## src/rtl/mxu_pkg.sv

```systemverilog
// Shared constants and types for the 2x2 output-stationary matrix unit and its sequencer.
package mxu_pkg;

  localparam int unsigned NUM_SIZE  = 16;
  localparam int unsigned GRID_SIZE = 2;

  typedef enum logic [2:0] {
    IDLE    = 3'd0,
    CLEAR   = 3'd1,
    FEED    = 3'd2,
    DRAIN   = 3'd3,
    CAPTURE = 3'd4,
    DONE    = 3'd5
  } mxu_ctrl_state_t;

  // Cycles needed after the last beat for the skewed wavefront to reach the far corner PE.
  function automatic int unsigned drain_cycles(input int unsigned grid);
    return 2 * (grid - 1);
  endfunction

  localparam int unsigned DRAIN_CYCLES = drain_cycles(GRID_SIZE);

endpackage

```

## src/rtl/skew_line.sv

```systemverilog
// ce-enabled delay line used to skew one array lane; DEPTH=0 degenerates to a wire.
module skew_line #(
  parameter int unsigned DEPTH = 1,
  parameter int unsigned WIDTH = 16
) (
  input  logic             clk,
  input  logic             rst,
  input  logic             ce,
  input  logic             clr,
  input  logic [WIDTH-1:0] d,
  output logic [WIDTH-1:0] q
);

  if (DEPTH == 0) begin : g_wire
    logic unused_ctrl;
    assign unused_ctrl = ^{clk, rst, ce, clr};
    assign q = d;
  end else begin : g_shift
    logic [WIDTH-1:0] stage_q [DEPTH];

    always_ff @(posedge clk or posedge rst) begin
      if (rst) begin
        for (int n = 0; n < int'(DEPTH); n++) stage_q[n] <= '0;
      end else if (clr) begin
        for (int n = 0; n < int'(DEPTH); n++) stage_q[n] <= '0;
      end else if (ce) begin
        stage_q[0] <= d;
        for (int n = 1; n < int'(DEPTH); n++) stage_q[n] <= stage_q[n-1];
      end
    end

    assign q = stage_q[DEPTH-1];
  end

endmodule

```

## src/rtl/mxu_ctrl.sv

```systemverilog
// Sequencer for one C = A*B product on the systolic mxu: clear, feed K skewed beats, drain,
// capture the tile and hand it out over a valid/ready handshake.
module mxu_ctrl #(
  parameter int unsigned NUM_SIZE  = mxu_pkg::NUM_SIZE,
  parameter int unsigned GRID_SIZE = mxu_pkg::GRID_SIZE,
  parameter int unsigned K_W       = 8
) (
  input  logic                                clk,
  input  logic                                rst,
  input  logic                                start,
  input  logic [K_W-1:0]                      k_len,
  output logic                                busy,
  input  logic                                a_valid,
  output logic                                a_ready,
  input  logic [NUM_SIZE*GRID_SIZE-1:0]       a_data,
  input  logic [NUM_SIZE*GRID_SIZE-1:0]       b_data,
  output logic                                mxu_ce,
  output logic                                mxu_clr,
  output logic [NUM_SIZE*GRID_SIZE-1:0]       mxu_west,
  output logic [NUM_SIZE*GRID_SIZE-1:0]       mxu_north,
  input  logic [NUM_SIZE*GRID_SIZE*GRID_SIZE-1:0] mxu_result,
  output logic                                res_valid,
  input  logic                                res_ready,
  output logic [NUM_SIZE*GRID_SIZE*GRID_SIZE-1:0] res_data
);

  import mxu_pkg::*;

  localparam int unsigned LANE_W    = NUM_SIZE * GRID_SIZE;
  localparam int unsigned DRAIN_LEN = drain_cycles(GRID_SIZE);
  localparam logic [2:0]  DRAIN_LAST = 3'(DRAIN_LEN - 1);
  // A 1x1 array has no skew to flush, so the last beat goes straight to CAPTURE.
  localparam mxu_ctrl_state_t POST_FEED = (DRAIN_LEN == 0) ? CAPTURE : DRAIN;

  mxu_ctrl_state_t state_q, state_d;
  logic [K_W-1:0]  k_rem_q, k_rem_d;
  logic [2:0]      drain_cnt_q, drain_cnt_d;
  logic [NUM_SIZE*GRID_SIZE*GRID_SIZE-1:0] res_data_q;

  logic              xfer;
  logic              skew_clr;
  logic [LANE_W-1:0] west_in;
  logic [LANE_W-1:0] north_in;

  assign xfer     = (state_q == FEED) && a_valid;
  assign skew_clr = (state_q == CLEAR);
  assign west_in  = xfer ? a_data : '0;
  assign north_in = xfer ? b_data : '0;

  always_comb begin
    busy      = (state_q != IDLE);
    a_ready   = (state_q == FEED);
    mxu_clr   = (state_q == CLEAR);
    mxu_ce    = xfer || (state_q == DRAIN);
    res_valid = (state_q == DONE);
    res_data  = res_data_q;
  end

  always_comb begin
    state_d     = state_q;
    k_rem_d     = k_rem_q;
    drain_cnt_d = drain_cnt_q;
    unique case (state_q)
      IDLE: begin
        if (start) begin
          k_rem_d = k_len;
          state_d = CLEAR;
        end
      end
      CLEAR: begin
        drain_cnt_d = '0;
        state_d     = (k_rem_q == '0) ? POST_FEED : FEED;
      end
      FEED: begin
        if (xfer) begin
          k_rem_d = k_rem_q - K_W'(1);
          if (k_rem_q == K_W'(1)) state_d = POST_FEED;
        end
      end
      DRAIN: begin
        drain_cnt_d = drain_cnt_q + 3'd1;
        if (drain_cnt_q == DRAIN_LAST) begin
          drain_cnt_d = '0;
          state_d     = CAPTURE;
        end
      end
      CAPTURE: state_d = DONE;
      DONE: begin
        if (res_ready) state_d = IDLE;
      end
      default: state_d = IDLE;
    endcase
  end

  always_ff @(posedge clk or posedge rst) begin
    if (rst) begin
      state_q     <= IDLE;
      k_rem_q     <= '0;
      drain_cnt_q <= '0;
      res_data_q  <= '0;
    end else begin
      state_q     <= state_d;
      k_rem_q     <= k_rem_d;
      drain_cnt_q <= drain_cnt_d;
      if (state_q == CAPTURE) res_data_q <= mxu_result;
    end
  end

  // Lane i is delayed by i ce-cycles so PE(i,j) meets A[i][k] and B[k][j] together.
  for (genvar i = 0; i < GRID_SIZE; i++) begin : g_lane
    skew_line #(
      .DEPTH(i),
      .WIDTH(NUM_SIZE)
    ) u_west (
      .clk(clk),
      .rst(rst),
      .ce (mxu_ce),
      .clr(skew_clr),
      .d  (west_in[i*NUM_SIZE +: NUM_SIZE]),
      .q  (mxu_west[i*NUM_SIZE +: NUM_SIZE])
    );

    skew_line #(
      .DEPTH(i),
      .WIDTH(NUM_SIZE)
    ) u_north (
      .clk(clk),
      .rst(rst),
      .ce (mxu_ce),
      .clr(skew_clr),
      .d  (north_in[i*NUM_SIZE +: NUM_SIZE]),
      .q  (mxu_north[i*NUM_SIZE +: NUM_SIZE])
    );
  end

endmodule

```

## config.mk

```make
export PLATFORM = asap7
export DESIGN_NAME = mxu_ctrl
export DESIGN_NICKNAME = d
export VERILOG_FILES = /design/src/rtl/mxu_pkg.sv /design/src/rtl/skew_line.sv /design/src/rtl/mxu_ctrl.sv
export SDC_FILE = /design/constraint.sdc
export NUM_CORES = 1
export LEC_CHECK = 0
export ABC_CLOCK_PERIOD_IN_PS = 1005
export BUFFER_PORTS_ARGS = -buffer_cell BUFx3_ASAP7_75t_R
export CORE_AREA = 1 1 15 15.2
export CORNER = WC
export CTS_BUF_LIST = BUFx16f_ASAP7_75t_R
export CTS_CLUSTER_DIAMETER = 8
export CTS_CLUSTER_SIZE = 40
export DETAILED_ROUTE_END_ITERATION = 6
export DIE_AREA = 0 0 16 16.2
export PLACE_DENSITY = 0.75
export REMOVE_ABC_BUFFERS = 1
export SYNTH_ARGS = -nofsm -noshare
export SYNTH_HDL_FRONTEND = slang
export SYNTH_HIERARCHICAL = 1
export SYNTH_MINIMUM_KEEP_SIZE = 0
export SYNTH_SLANG_ARGS = --single-unit
```

## constraint.sdc

```tcl
# times in ps, capacitances in fF
create_clock -name clk -period 1005 [get_ports clk]
set_input_delay 201 -clock clk [delete_from_list [all_inputs] [get_ports clk]]
set_output_delay 201 -clock clk [all_outputs]
set_load 1 [all_outputs]
```

==> out/metrics.yaml, run 1 <==
fin_crit_sh_pct: 78.6
cts_resized: 0
mostFrequentLayoutCells: "BUFx3 (273), DFFASRHQNx1 (110), TIEHIx1 (110)"
finalHoldViolations: 0
dpl_worst_slack_ps: 306
synth-compound-area-share_pct: 16.4
drt-pass1-iter-count: 2
dp_hpwl_um: 1530
grt_max_degree: 76
dr_wl_m3_um: 845
place.gp.congestion: 0.576
syn_to_final_growth_pct: 34.0
crit_required_ps: 804
crit_slowest_cell: "DFFASRHQNx1"
nets: 1120
ant_nets: 0
wl_um: 1990
max_stage_delay_ps: 135
placed_cell_area_sq_um: 113
pwr_density_cell_nw_per_um2: 4840
ios: 274
track_usage_pct: 9.22
fill_cells: 1048
skew_ps: 5.79
peakVddDrop_uv: 1750
synth_seq_cells: 110
min_period_ps: 790
synth_comb_area_leader: "simple AND/OR/NAND/NOR gates"
cts_setup_buffers: 0
cts_tree: "done"
port_buffers: 273
vias_per_cell: 6.20
dpl.cell_count: 1072
clockBufferDepth: 2
wl_m4_um: 268
remaining_drc_errors: 0
start_util_pct: 44.8
avgSynthCellArea_sq_um: 0.133
slew_headroom_pct: 20.0
clk_pin_slew_ps: 21
htree_levels: 3
drive_gt1_share_pct: 41.6
synth_top_area_cell: "DFFASRHQNx1"
max_cap_violations: 0
worstMarginPinSlew_ps: 256
hold_buffers: 0
crit_path_cell_trace: "INVx1 -> OR3x2 -> INVx4 -> AND3x1 -> BUFx3"
num_vias: 6747
crit_fanout: 71
die_area_sq_um: 259
cts-root-buf: "BUFx16f"
worstSetupEndpointType: "output port"
stdcell_count: 1088
rsz0062_at_grt: "false"
fin_ws_ps: 215
insertedDiodeCount: 0
syn-cell-area_sq_um: 87.7
synthDistinctLibCells: 27
drtIter0Drc: 126
syn_inst: 659
p_leak_uw: 1.33
slew_violations: 0
crit_path_start_kind: "flip-flop"
fp.coreArea_sq_um: 196
synthAdderAreaFrac_pct: 0
ys_seq_area_share_pct: 47.6
timing.hold.worst.class: "reg2reg"
fin_setup_tns_ps: 0
synth-simple-area-share_pct: 22.8
synth_area_leaders: "DFFASRHQNx1 (48%), NAND2x1 (9.9%), OA21x2 (8.1%)"
first_global_vias: 6204
die_w_um: 16
worstSkewPairLatency_ps: 68
outcome: "finished, final reports clean"
wl_per_cell_um: 1.83
synth_top_area_share_pct: 47.6
crit_arrival_ps: 589
clock_sinks: 110
synth_xor_area_share_pct: 0
chipHeight_um: 16.2
yosys_warnings: 36
grt_first_pass_wirelength_um: 3090
placementRows: 52
setup_viol: 0
wl_m2_um: 712
critPathKind: "reg2out"
overflow: 0
cts_buffers: 9
fmax_ghz: 1.27
fin_area_sq_um: 117
final_common_cell: "BUFx3"
-- where the power goes --
part           total, uW  leakage (uW)  internal [uW]  switching (uW)
Combinational        278         0.991            151             126
Sequential           196         0.260            161            34.9
Clock               93.9        0.0768           52.0            41.8
-- through the flow --
stage | power [uW] | hold WS (ps) | utilization [%]
finish | 568 | 91.9 | 60.0
global route | 591 | 95.2 | 60.0
CTS | 572 | 92.9 | 60.0
detailed placement | 477 | 93.1 | 57.9
global placement | 474 | 93.1 | 57.9
floorplan | 378 | 87.9 | -
-- synthesized netlist by cell type --
| master | n |
|---|---|
| AO22x1 | 1 |
| OAI22x1 | 4 |
| OA211x2 | 2 |
| OR3x2 | 1 |
| TIEHIx1 | 3 |
| OR4x1 | 3 |
| OR2x2 | 34 |
| AO21x1 | 14 |
| BUFx3 | 10 |
| AND4x1 | 5 |
| AO32x1 | 1 |
| BUFx6f | 9 |
| NAND2x1 | 99 |
| AOI22x1 | 2 |
| AND3x1 | 75 |
| AND2x2 | 4 |
| DFFASRHQNx1 | 110 |
| OAI21x1 | 2 |
| INVx1 | 107 |
| NAND3x1 | 1 |
| BUFx2 | 54 |
| INVx4 | 2 |
| OR3x1 | 3 |
| BUFx4f | 4 |
| AOI21x1 | 38 |
| OA21x2 | 70 |
| OR5x1 | 1 |
-- worst paths after layout --
path                                                 start                                end  slack [ps]  cells past startpoint
worst max-delay path                state_q[2]$_DFFE_PP0P_                       mxu_north[1]         215                      5
max in group asynchronous                              rst           res_data[18]$_DFFE_PP0P_         600                      3
worst min register to register  drain_cnt_q[1]$_DFFE_PP0P_         drain_cnt_q[1]$_DFFE_PP0P_          92                      1
worst max register to register      state_q[1]$_DFFE_PP0P_  g_lane[1].u_west/q[0]$_DFFE_PP0P_         387                      5
min in group asynchronous                              rst           res_data[20]$_DFFE_PP0P_         189                      2
worst min-delay path            drain_cnt_q[1]$_DFFE_PP0P_         drain_cnt_q[1]$_DFFE_PP0P_          92                      1
-- registers in the layout (all words and copies together), names as in the netlist --
name,cells
state_q,3
k_rem_q,8
drain_cnt_q,3
g_lane.u_north/q,16
res_data,64
g_lane.u_west/q,16
-- kinds of logic (layout without fill, tap and decap cells) --
group / Yosys count / count (layout)
AOI/OAI and AO/OA: 134 / 134
buffers and inverters: 186 / 404
DFF: 110 / 110
other: 3 / 110
and+or+nand+nor: 226 / 226
-- critical path: cells and delay by family, from the launching register on --
family / cells / cell delay (ps)
AND/OR/NAND/NOR: 2 / 166
flip-flops: 1 / 135
buffers and inverters: 3 / 195
-- routing by layer --
metal	track usage [%]	up-vias
M1	-	2565
M2	20.7	3519
M3	16.0	512
M4	4.23	149
M5	5.11	2
M6	0	0
M7	0	-
-- layout make-up --
type	count	area, sq um	share of cell area (%)
sequential	110	41.7	35.5
tap	104	3.03	2.58
inverter	109	4.88	4.16
clock inverter	7	1.39	1.18
clock buffer	9	2.89	2.46
tie	110	4.81	4.10
multi-input combinational	360	34.4	29.3
timing repair buffer	279	24.4	20.7
No activity file was read; power rests on OpenSTA's default activity.
==> run 2, diff against run 1 <==
- ABC_CLOCK_PERIOD_IN_PS: 1005 -> 645
- PLACE_DENSITY: 0.75 -> 0.78
- clock period: 1005 -> 645 ps (I/O delays scaled with it)
==> run 2 against run 1 <==
Net effect:
- via count is essentially flat
- cell area grew 0.24%
- critical path type unchanged
- cell count grew 0.46%
- global-route usage is essentially flat
- largest power group unchanged
==> out/metrics.yaml, run 2 (same netlist as run 1, synthesis figures left out) <==
outcome: "finished, final reports clean"  # unchanged
crit_family: "simple AND/OR/NAND/NOR gates"  # was buffers and inverters
crit_path_cell_trace: "INVx4 -> OR3x2 -> INVx5 -> AND3x1 -> BUFx3"  # was INVx1 -> OR3x2 -> INVx4 -> AND3x1 -> BUFx3
power_uw: 892  # was 568 uW
cts_tree: "done"  # unchanged
mostFrequentLayoutCells: "BUFx3 (275), DFFASRHQNx1 (110), TIEHIx1 (110)"  # was BUFx3 (273), DFFASRHQNx1 (110), TIEHIx1 (110)
start_util_pct: 44.8  # unchanged
hold_buffers: 0  # unchanged
fp.coreArea_sq_um: 196  # unchanged
die_w_um: 16  # unchanged
min_period_ps: 614
worstMarginPinSlew_ps: 221  # was 256 ps
fin_ws_ps: 30.9  # was 215 ps
drtIter0Drc: 156  # was 126
timing.hold.worst.class: "in2reg"  # was reg2reg
clk_pin_slew_ps: 19  # was 21 ps
nets: 1125  # was 1120
crit_slowest_cell: "DFFASRHQNx1"  # unchanged
hold_start: "k_len[3]"  # was drain_cnt_q[1]$_DFFE_PP0P_
finalHoldViolations: 0  # unchanged
fin_crit_sh_pct: 95.2
placementRows: 52  # unchanged
insertedDiodeCount: 0  # unchanged
drive_gt1_share_pct: 41.9  # was 41.6%
track_usage_pct: 9.20  # was 9.22%
grt_first_pass_wirelength_um: 3130  # was 3090 um
htree_levels: 3  # unchanged
peakVddDrop_uv: 2380  # was 1750 uV
drt-pass1-iter-count: 4  # was 2
cts_buffers: 9  # unchanged
slew_headroom_pct: 31.1  # was 20.0%
pwr_density_cell_nw_per_um2: 7580  # was 4840 nW/um^2
crit-reg2reg-launch: "state_q[1]$_DFFE_PP0P_"  # unchanged
first_global_vias: 6270  # was 6204
largest_register_ffs: 64  # unchanged
wl_um: 1980  # was 1990 um
crit_required_ps: 516  # was 804 ps
dpl_worst_slack_ps: 100  # was 306 ps
syn_to_final_growth_pct: 34.3  # was 34.0%
crit_arrival_ps: 485  # was 589 ps
skew_ps: 5.32  # was 5.79 ps
reg2reg_setup_slack_ps: 161  # was 387 ps
clock_sinks: 110  # unchanged
num_vias: 6752  # was 6747
critPathKind: "reg2out"  # unchanged
port_buffers: 273  # unchanged
slew_violations: 0  # unchanged
cts-root-buf: "BUFx16f"  # unchanged
place.gp.congestion: 0.572  # was 0.576
fmax_ghz: 1.63
setup_viol: 0  # unchanged
worstSkewPairLatency_ps: 68  # about the same
grt_max_degree: 72  # was 76
remaining_drc_errors: 0  # unchanged
cp-startpoint: "state_q[0]$_DFFE_PP0P_"  # was state_q[2]$_DFFE_PP0P_
worstSetupEndpointType: "output port"  # unchanged
final_common_cell: "BUFx3"  # unchanged
ant_nets: 0  # unchanged
wl_per_cell_um: 1.81  # was 1.83 um
crit_path_start_kind: "flip-flop"  # unchanged
overflow: 0  # unchanged
p_leak_uw: 1.34  # was 1.33 uW
max_cap_violations: 0  # unchanged
clockBufferDepth: 2  # unchanged
die_area_sq_um: 259  # unchanged
vias_per_cell: 6.18  # was 6.20
ios: 274  # unchanged
max_stage_delay_ps: 101  # was 135 ps
chipHeight_um: 16.2  # unchanged
crit_fanout: 71  # unchanged
critical_path_buf_inv_count: 3  # unchanged
cts_setup_buffers: 0  # unchanged
dp_hpwl_um: 1530  # about the same
rsz0062_at_grt: "false"  # unchanged
-- run 2: final timing paths --
check	depth (start not counted)	to
worst max-delay path	5	mxu_north[1]
worst min-delay path	3	k_rem_q[3]$_DFFE_PP0P_
worst max register to register	6	g_lane[1].u_north/q[4]$_DFFE_PP0P_
worst min register to register	1	drain_cnt_q[1]$_DFFE_PP0P_
max in group asynchronous	3	res_data[10]$_DFFE_PP0P_
min in group asynchronous	2	drain_cnt_q[1]$_DFFE_PP0P_
-- run 2: per-stage QoR --
stage | instance area (sq um) | cells | utilization (%) | TNS (ps) | hold WS [ps]
after detailed placement | 114 | 1077 | 58.2 | 0 | 94.1
after floorplan | 85.8 | 689 | - | -2278 | 87.9
final | 118 | 1093 | 60.2 | 0 | 88.6
after global routing | 118 | 1093 | 60.2 | 0 | 87.5
after CTS | 118 | 1093 | 60.2 | 0 | 86.3
after global placement | 114 | 1077 | 58.2 | 0 | 92.9
-- run 2: worst register-to-register path, stage by stage (launching register included) --
cell and delay [ps]:
DFFASRHQNx1 86, BUFx2 57, INVx1 40, OA211x2 119, BUFx2 78, OR2x2 47, AOI21x1 18
-- run 2: cell type report --
cell class              instances  area (sq um)
repair buffers                284          25.0
clock inverters                 7          1.02
clock buffers                   9          2.89
well taps                     104          3.03
flip-flops and latches        110          41.7
multi-input cells             360          34.4
fillers                      1051          77.9
inverters                     109          4.90
tie cells                     110          4.81
-- run 2: repair_timing --
action                                  in CTS  in global routing
gates resized for setup                      0                  1
endpoints found under the setup margin       0                  3
hold endpoints to repair                     0                  0
-- run 2: metal layers --
metal | track usage (%) | up-vias | wire length [um] | part of all wire, %
M7 | 0 | - | 0 | 0
M6 | 0 | 0 | 2 | 0.10
M5 | 4.93 | 2 | 158 | 8.0
M4 | 3.81 | 152 | 244 | 12
M3 | 16.1 | 492 | 858 | 43
M2 | 21.0 | 3531 | 719 | 36
M1 | - | 2575 | - | -
-- run 2: power by group --
part / switching, uW / total, uW / leakage (uW) / internal (uW)
Combinational: 204 / 445 / 1.01 / 240
Sequential: 48.5 / 300 / 0.260 / 251
Clock: 66.1 / 148 / 0.0780 / 81.5
==> run 3, diff against run 2 <==
- BUFFER_PORTS_ARGS: -buffer_cell BUFx3_ASAP7_75t_R -> -buffer_cell BUFx2_ASAP7_75t_R
==> run 3 against run 2 <==
Net effect:
- power fell by 3.2%
- non-clock buffer count rose by 4
- worst setup slack got worse by 3.0 ps
- core utilization fell by 1.6 points
- die area did not move
- first-iteration DRC count rose by 2.6%
==> out/metrics.yaml, run 3 (same netlist as run 1, synthesis figures left out) <==
start_util_pct: 44.8  # unchanged
slew_violations: 0  # unchanged
wl_per_cell_um: 1.79  # was 1.81 um
largest_register_ffs: 64  # unchanged
holdPathEnd: "k_rem_q[3]$_DFFE_PP0P_"  # unchanged
hold_path_depth: 3  # unchanged
skew_ps: 6.89  # was 5.32 ps
first_global_vias: 6238  # was 6270
crit_path_cell_trace: "INVx4 -> OR3x2 -> INVx5 -> AND3x1 -> BUFx2"  # was INVx4 -> OR3x2 -> INVx5 -> AND3x1 -> BUFx3
crit_family: "simple AND/OR/NAND/NOR gates"  # unchanged
ant_nets: 0  # unchanged
power_frac_seq_pct: 34.8  # was 33.6%
drtIter0Drc: 160  # was 156
clk_pin_slew_ps: 19  # about the same
fp.coreArea_sq_um: 196  # unchanged
final_common_cell: "BUFx2"  # was BUFx3
drive_gt1_share_pct: 42.1  # was 41.9%
syn_to_final_growth_pct: 30.7  # was 34.3%
reg2regPathDepth: 5  # was 6
crit_fanout: 71  # unchanged
internal-power_uw: 545  # was 573 uW
pwr_density_cell_nw_per_um2: 7540  # was 7580 nW/um^2
cts_tree: "done"  # unchanged
die_area_sq_um: 259  # unchanged
ios: 274  # unchanged
max_stage_delay_ps: 101  # about the same
grt_max_degree: 72  # unchanged
vias_per_cell: 6.11  # was 6.18
stdcell_count: 1097  # was 1093
cts_buffers: 9  # unchanged
chipHeight_um: 16.2  # unchanged
p_leak_uw: 1.19  # was 1.34 uW
critPathKind: "reg2out"  # unchanged
comb_power_share_pct: 47.8  # was 49.8%
worstSkewPairLatency_ps: 70  # was 68 ps
port_buffers: 273  # unchanged
wl_um: 1960  # was 1980 um
fill_cells: 1033  # was 1051
dpl.cell_count: 1081  # was 1077
hold_start: "k_len[3]"  # unchanged
clock_sinks: 110  # unchanged
crit_required_ps: 516  # about the same
dr_wl_m3_um: 853  # was 858 um
rr_endpoint: "res_data[63]$_DFFE_PP0P_"  # was g_lane[1].u_north/q[4]$_DFFE_PP0P_
wl_m4_um: 274  # was 244 um
p_sw_share_pct: 36.7  # was 35.7%
die_w_um: 16  # unchanged
min_period_ps: 617  # was 614 ps
cts-root-buf: "BUFx16f"  # unchanged
place.gp.congestion: 0.585  # was 0.572
timing.hold.worst.class: "in2reg"  # unchanged
worstMarginPinSlew_ps: 267  # was 221 ps
max_cap_violations: 0  # unchanged
mostFrequentLayoutCells: "BUFx2 (279), DFFASRHQNx1 (110), TIEHIx1 (110)"  # was BUFx3 (275), DFFASRHQNx1 (110), TIEHIx1 (110)
peakVddDrop_uv: 2750  # was 2380 uV
placementRows: 52  # unchanged
dp_hpwl_um: 1520  # was 1530 um
p_clk_share_pct: 17.4  # was 16.6%
num_vias: 6706  # was 6752
nets: 1129  # was 1125
outcome: "finished, final reports clean"  # unchanged
drt-pass1-iter-count: 4  # unchanged
overflow: 0  # unchanged
finalHoldViolations: 0  # unchanged
crit_arrival_ps: 488  # was 485 ps
fmax_ghz: 1.62  # was 1.63 GHz
cts_setup_buffers: 0  # unchanged
crit_path_start_kind: "flip-flop"  # unchanged
track_usage_pct: 9.10  # was 9.20%
grt_first_pass_wirelength_um: 3100  # was 3130 um
rsz0062_at_grt: "false"  # unchanged
clockBufferDepth: 2  # unchanged
setup_viol: 0  # unchanged
crit-reg2reg-launch: "state_q[0]$_DFFE_PP0P_"  # was state_q[1]$_DFFE_PP0P_
remaining_drc_errors: 0  # unchanged
hold_buffers: 0  # unchanged
slew_headroom_pct: 16.6  # was 31.1%
htree_levels: 3  # unchanged
worstSetupEndpointType: "output port"  # unchanged
reg2reg_setup_slack_ps: 148  # was 161 ps
critical_path_buf_inv_count: 3  # unchanged
fin_crit_sh_pct: 95.7  # was 95.2%
power_uw: 864  # was 892 uW
wl_m2_um: 685  # was 719 um
insertedDiodeCount: 0  # unchanged
p_switching_uw: 317  # was 318 uW
crit_slowest_cell: "DFFASRHQNx1"  # unchanged
## run 3: changes by cell type in the layout (fill, tap and decap cells not counted), moves of 2 or more
cell       previous run  this run
BUFx2                 4       279
BUFx3               275         2
BUFx6f                2         6
CKINVDCx8             0         3
BUFx5                 3         1
## run 3: per-layer routing
| layer | vias up | GRT usage [%] | share of wire [%] |
|---|---|---|---|
| M5 | 2 | 4.68 | 7.5 |
| M6 | 0 | 0 | 0 |
| M3 | 466 | 16.2 | 43 |
| M4 | 136 | 4.09 | 14 |
| M1 | 2583 | - | - |
| M2 | 3519 | 20.4 | 35 |
| M7 | - | 0 | 0 |
## run 3: power groups by stage
stage | combinational, uW | sequential, uW | clock (uW)
5_1_grt | 436 | 306 | 157
3_5_place_dp | 414 | 303 | 0
4_1_cts | 415 | 301 | 152
6_report | 413 | 301 | 150
3_3_place_gp | 410 | 302 | 0
2_1_floorplan | 287 | 302 | 0
## run 3: layout make-up
class                   count  area, sq um  share of cell area, %
multi-input cells         360         34.4                   30.0
clock buffers               9         2.89                   2.52
clock inverters             7         1.39                   1.21
inverters                 109         4.90                   4.27
tie cells                 110         4.81                   4.20
flip-flops and latches    110         41.7                   36.4
repair buffers            288         21.5                   18.8
well taps                 104         3.03                   2.65
## run 3: worst register-to-register path: cells and delay by family (launching register included)
family	cells	stage delay [ps]
and+or+nand+nor	2	147
DFF	1	108
AOI/OAI and AO/OA	1	53
buffers and inverters	2	157
## run 3: per-stage QoR
stage / hold slack, ps / worst slack, ps / setup TNS, ps / cell area [sq um] / util [%]
4_1_cts: 89.5 / 23.8 / 0 / 115 / 58.6
6_report: 92.3 / 27.9 / 0 / 115 / 58.6
3_5_place_dp: 93.5 / 102 / 0 / 110 / 56.4
3_3_place_gp: 92.5 / 106 / 0 / 110 / 56.4
2_1_floorplan: 87.9 / -35.6 / -2278 / 85.8 / -
5_1_grt: 89.5 / 14.4 / 0 / 115 / 58.6
## run 3: how the worst max path moves through the flow
stage	cells past startpoint	start	slack [ps]	to
floorplan	3	state_q[0]$_DFFE_PP0P_	-36	res_data[0]$_DFFE_PP0P_
global placement	5	state_q[0]$_DFFE_PP0P_	106	mxu_north[11]
detailed placement	5	state_q[0]$_DFFE_PP0P_	102	mxu_west[15]
CTS	5	state_q[0]$_DFFE_PP0P_	24	mxu_west[10]
global route	5	state_q[2]$_DFFE_PP0P_	14	mxu_west[3]
finish	5	state_q[0]$_DFFE_PP0P_	28	mxu_north[0]
## run 3: repair_timing
| item | 4_1_cts | 5_1_grt |
|---|---|---|
| hold endpoints to repair | 0 | 0 |
| gates resized for setup | 0 | 1 |
| setup endpoints to repair | 0 | 4 |
